File: src/rtl/chunked_serial_adder.sv
// Multi-cycle adder: adds two WIDTH-bit operands CHUNK bits per clock, carrying between cycles.
// Define ADDER_SUB_EN to add the sub port (a - b via inverted b and forced carry-in).
module chunked_serial_adder #(
  parameter int WIDTH = 8,
  parameter int CHUNK = 4
) (
  input  logic             clk,
  input  logic             rst,
  input  logic             start,
  input  logic [WIDTH-1:0] a,
  input  logic [WIDTH-1:0] b,
  input  logic             cin,
`ifdef ADDER_SUB_EN
  input  logic             sub,
`endif
  output logic             busy,
  output logic             done,
  output logic [WIDTH-1:0] sum,
  output logic             cout,
  output logic             ovf
);

  localparam int NCHUNK = WIDTH / CHUNK;
  localparam int KW = (NCHUNK > 1) ? $clog2(NCHUNK) : 1;
  localparam logic [KW-1:0] K_LAST = KW'(NCHUNK - 1);

  typedef enum logic [1:0] {IDLE, RUN, DONE} state_t;

  state_t           state;
  logic [WIDTH-1:0] a_reg;
  logic [WIDTH-1:0] b_reg;
  logic [WIDTH-1:0] w;
  logic [WIDTH-1:0] next_w;
  logic [KW-1:0]    k;
  logic             carry;
  logic [CHUNK:0]   chunk_sum;
  logic [WIDTH-1:0] b_eff;
  logic             cin_eff;

`ifdef ADDER_SUB_EN
  assign b_eff   = sub ? ~b : b;
  assign cin_eff = sub | cin;
`else
  assign b_eff   = b;
  assign cin_eff = cin;
`endif

  // One narrow CHUNK-bit adder, steered to the current chunk by k.
  always_comb begin
    chunk_sum = {1'b0, a_reg[k*CHUNK +: CHUNK]} + {1'b0, b_reg[k*CHUNK +: CHUNK]}
              + {{CHUNK{1'b0}}, carry};
    next_w = w;
    next_w[k*CHUNK +: CHUNK] = chunk_sum[CHUNK-1:0];
  end

  always_ff @(posedge clk) begin
    if (rst) begin
      state <= IDLE;
      a_reg <= '0;
      b_reg <= '0;
      w     <= '0;
      k     <= '0;
      carry <= 1'b0;
      busy  <= 1'b0;
      done  <= 1'b0;
      sum   <= '0;
      cout  <= 1'b0;
      ovf   <= 1'b0;
    end else begin
      case (state)
        // DONE shares IDLE's acceptance path so back-to-back starts lose no cycle.
        IDLE, DONE: begin
          done <= 1'b0;
          if (start) begin
            a_reg <= a;
            b_reg <= b_eff;
            carry <= cin_eff;
            k     <= '0;
            busy  <= 1'b1;
            state <= RUN;
          end else begin
            state <= IDLE;
          end
        end
        RUN: begin
          carry <= chunk_sum[CHUNK];
          w     <= next_w;
          if (k == K_LAST) begin
            k     <= '0;
            busy  <= 1'b0;
            done  <= 1'b1;
            sum   <= next_w;
            cout  <= chunk_sum[CHUNK];
            ovf   <= (a_reg[WIDTH-1] == b_reg[WIDTH-1]) && (next_w[WIDTH-1] != a_reg[WIDTH-1]);
            state <= DONE;
          end else begin
            k <= k + 1'b1;
          end
        end
        default: state <= IDLE;
      endcase
    end
  end

endmodule

File: config.mk
export PLATFORM = ihp-sg13g2
export DESIGN_NAME = chunked_serial_adder
export DESIGN_NICKNAME = d
export VERILOG_FILES = /design/src/rtl/chunked_serial_adder.sv
export SDC_FILE = /design/constraint.sdc
export NUM_CORES = 1
export LEC_CHECK = 0
export ABC_AREA = 1
export BUFFER_PORTS_ARGS = -buffer_cell sg13g2_buf_2
export CAP_MARGIN = 10
export CORE_MARGIN = 24
export CORE_UTILIZATION = 35
export CTS_BUF_LIST = sg13g2_buf_2
export CTS_CLUSTER_SIZE = 8
export DETAILED_ROUTE_END_ITERATION = 12
export PLACE_DENSITY = 0.55
export SLEW_MARGIN = 25
export SYNTH_ARGS = -nofsm -noshare
export SYNTH_HDL_FRONTEND = slang
export SYNTH_SLANG_ARGS = --single-unit
export TNS_END_PERCENT = 100
File: constraint.sdc
create_clock -name clk -period 1.4 [get_ports clk]
set_clock_uncertainty 0.1 [all_clocks]
set_input_delay 0 -clock clk [delete_from_list [all_inputs] [get_ports clk]]
set_output_delay 0 -clock clk [all_outputs]
set_load 0.005 [all_outputs]
==> flow_summary.html <==
<table>
<tr><th>Metric</th><th>Value</th></tr>
<tr><th colspan="2">Drt</th></tr>
<tr><td>DR vias/cell</td><td>4.67</td></tr>
<tr><td>Post-route antenna net violation count</td><td>0</td></tr>
<tr><td>Detailed-router iteration count before antenna repair</td><td>4</td></tr>
<tr><td>Iter 0 DRT Violations</td><td>63</td></tr>
<tr><td>Vias post-DR</td><td>1518</td></tr>
<tr><td>DR WL/cell</td><td>18.1 um</td></tr>
<tr><td>Drt total wl</td><td>5.89 mm</td></tr>
<tr><td>Total DRC errors in the routed layout</td><td>0</td></tr>
<tr><th colspan="2">Min path</th></tr>
<tr><td>Class of the tightest hold or removal check</td><td>in -&gt; reg</td></tr>
<tr><th colspan="2">Floorplan</th></tr>
<tr><td>Core footprint</td><td>9210 um2</td></tr>
<tr><td>Number of cell rows</td><td>25</td></tr>
<tr><td>Floorplan die area</td><td>21200 um2</td></tr>
<tr><td>Die height</td><td>146 um</td></tr>
<tr><td>Die boundary width</td><td>146 um</td></tr>
<tr><td>Number of well taps</td><td>0</td></tr>
<tr><td>Top-level I/O count</td><td>32</td></tr>
<tr><td>Effective utilization at floorplan</td><td>36.2%</td></tr>
<tr><th colspan="2">Clocking</th></tr>
<tr><td>Count of clock tree sinks</td><td>37</td></tr>
<tr><td>Clock tree from TritonCTS</td><td>done</td></tr>
<tr><td>Clk Latency, worst-skew pair</td><td>250 ps</td></tr>
<tr><td>H-tree Lvls</td><td>3</td></tr>
<tr><td>Number of buffers on the longest clock path</td><td>2</td></tr>
<tr><td>Clock edge transition at the registers on the reported setup and hold paths</td><td>60 ps</td></tr>
<tr><td>Clock root buffer</td><td>buf_2</td></tr>
<tr><td>Clock buffers created by TritonCTS</td><td>9</td></tr>
<tr><th colspan="2">Critical path</th></tr>
<tr><td>Arrival @ worst endpoint</td><td>1400 ps</td></tr>
<tr><td>Element type at the critical path start</td><td>register</td></tr>
<tr><td>Type of element capturing the critical path</td><td>register</td></tr>
<tr><td>Start-to-end type of the worst setup path</td><td>reg -&gt; reg</td></tr>
<tr><td>Worst-path fanout max</td><td>6</td></tr>
<tr><td>Required time worst endpoint</td><td>1440 ps</td></tr>
<tr><th colspan="2">Synthesis</th></tr>
<tr><td>Share of the synthesized area in the top cell type</td><td>54.4%</td></tr>
<tr><td>Flip-flop and latch count after synthesis</td><td>37</td></tr>
<tr><td>Dominant cells by area after synthesis</td><td>dfrbpq_1 (54%), o21ai_1 (8.7%), a21oi_1 (8.4%)</td></tr>
<tr><td>Post-Syn Instances</td><td>217</td></tr>
<tr><td>Post-Synthesis Mean Instance Area</td><td>15.4 um2</td></tr>
<tr><td>Number of distinct library cells after synthesis</td><td>19</td></tr>
<tr><td>Sequential fraction of the synthesis area</td><td>54.4%</td></tr>
<tr><td>Biggest area consumer among synthesized cells</td><td>dfrbpq_1</td></tr>
<tr><td>Netlist area before placement</td><td>3330 um2</td></tr>
<tr><td>Number of warnings reported in the yosys synthesis log</td><td>1</td></tr>
<tr><th colspan="2">Layout</th></tr>
<tr><td>Syn-to-layout area delta</td><td>30.4%</td></tr>
<tr><td>Fill cell total of the finished layout</td><td>576</td></tr>
<tr><td>Most frequent standard cell in the layout excluding fill and tap cells</td><td>buf_2</td></tr>
<tr><td>Final antenna diode count</td><td>0</td></tr>
<tr><td>Net count of the finished layout</td><td>344</td></tr>
<tr><td>Layout cell share with drive strength beyond 1</td><td>17.5%</td></tr>
<tr><td>Share of the core filled with cells in the final layout</td><td>47.2%</td></tr>
<tr><td>Leading cell types in the layout, fill and taps excluded</td><td>buf_2 (42), inv_1 (40), tiehi (37)</td></tr>
<tr><th colspan="2">Pwr</th></tr>
<tr><td>PD cells</td><td>505 nW/um2</td></tr>
<tr><td>Final Power</td><td>2.19 mW</td></tr>
<tr><td>Static leakage</td><td>319 nW</td></tr>
<tr><td>Maximum vdd ir drop</td><td>4.10 mV</td></tr>
<tr><th colspan="2">GRT</th></tr>
<tr><td>Initial antenna violation count</td><td>0</td></tr>
<tr><td>Global-route wire length before repair</td><td>9.18 mm</td></tr>
<tr><td>Maximum number of pins on one net before global-route repair</td><td>9</td></tr>
<tr><td>Global route overflow</td><td>0</td></tr>
<tr><td>Global router's overall resource usage</td><td>3.99%</td></tr>
<tr><td>Via count of the first global-routing pass</td><td>1517</td></tr>
<tr><th colspan="2">Timing</th></tr>
<tr><td>Pins over their fanout limit</td><td>0</td></tr>
<tr><td>Least-Margin Pin Slew</td><td>186 ps</td></tr>
<tr><td>Worst rel slew slack</td><td>92.6%</td></tr>
<tr><td>Hold_ws</td><td>187 ps</td></tr>
<tr><td>Unrepaired setup endpoints after global routing</td><td>yes</td></tr>
<tr><td>Maximum operating frequency</td><td>739 MHz</td></tr>
<tr><td>Final number of setup-violating endpoints</td><td>0</td></tr>
<tr><td>Worst Setup Slack, final</td><td>47.7 ps</td></tr>
<tr><td>Final critical path time including I/O delays and setup</td><td>1350 ps</td></tr>
<tr><td>Final critical-path share of the clock period</td><td>96.6%</td></tr>
<tr><td>Count of endpoints failing hold in the final timing report</td><td>0</td></tr>
<tr><td>Sum of negative setup slack</td><td>0 ps</td></tr>
<tr><td>Max Transition Viols Final</td><td>0</td></tr>
<tr><th colspan="2">Place</th></tr>
<tr><td>Total of buffers placed on input and output ports</td><td>31</td></tr>
<tr><td>Total half-perimeter wirelength after legalization and detailed placement</td><td>4.62 mm</td></tr>
<tr><td>Setup slack at placement</td><td>1.96 ps</td></tr>
<tr><td>Placer Congestion</td><td>0.486</td></tr>
<tr><th colspan="2">Status</th></tr>
<tr><td>Result of the run</td><td>finished, final reports clean</td></tr>
<tr><th colspan="2">Job</th></tr>
<tr><td>Number of maximum-capacitance violations</td><td>0</td></tr>
</table>
timing repair:
action                                  4_1_cts  5_1_grt
endpoints found under the setup margin        2        7
hold endpoints to repair                     31        0
resized for setup                             3        1
hold buffers                                 19        0
setup buffers                                 0        1
pin swaps                                     0        5
critical path, cell delays in order, from the launching register on:
cell,delay [ps]
dfrbpq_2,210
buf_4,120
inv_8,30
nand2_1,40
nand2_2,60
nor2_2,70
o21ai_1,80
nand2_1,60
nand2_2,60
nand2_2,50
nand3_1,100
nand3_1,70
nand3_1,70
nand2_1,50
nand2_2,50
nand2_2,30
kinds of logic (layout without fill, tap and decap cells):
family / Yosys count / in the layout / synth area share (%)
XOR/XNOR: 6 / 6 / 2.61
flip-flops: 37 / 37 / 54.4
buffers and inverters: 46 / 118 / 9.96
AO/OA/AOI/OAI: 64 / 64 / 17.5
other: 1 / 37 / 0.218
AND/OR/NAND/NOR: 63 / 63 / 15.4
layout make-up:
| type | instances | area, um2 | area share [%] |
|---|---|---|---|
| inverter | 38 | 220 | 5.05 |
| tie | 37 | 269 | 6.18 |
| clock buffer | 9 | 81.6 | 1.88 |
| sequential | 37 | 1810 | 41.8 |
| timing repair buffer | 68 | 757 | 17.4 |
| multi-input combinational | 133 | 1190 | 27.3 |
| clock inverter | 3 | 16.3 | 0.376 |
per-stage QoR:
step                      area (um2)  cells
after floorplan                 3590    253
after global placement          3920    293
after detailed placement        3920    293
after CTS                       4330    324
after global routing            4350    325
final                           4350    325
routing by layer:
layer   global-route usage (%)  vias up  routed length, um
Metal4                       0        0                 84
Metal1                       -      892                  -
Metal5                       0        -                  0
Metal2                    10.7      614               3480
Metal3                    5.80       12               2330
cells in the mapped netlist (all sizes together):
master / instances
a21oi: 31
buf: 8
nand3: 6
nor2: 11
o21ai: 32
nand2: 38
inv: 38
nand2b: 7
xor2: 2
tiehi: 1
nor2b: 1
xnor2: 4
a22oi: 1
dfrbpq: 37
path summary, 6_finish.rpt:
check	from	end	slack, ps	depth (start not counted)
worst min-delay path	rst	done	190	3
worst max-delay path	k	ovf	50	15
worst max register to register	k	ovf	50	15
worst min register to register	a_reg[6]	a_reg[6]	190	2
where the power goes:
part	switching, mW	total [mW]	internal [mW]
clock	0.237	0.370	0.133
combinational	0.160	0.297	0.137
sequential	0.0203	1.52	1.50
total	0.418	2.19	1.77
Note: power is estimated with default switching activity, not from simulation.
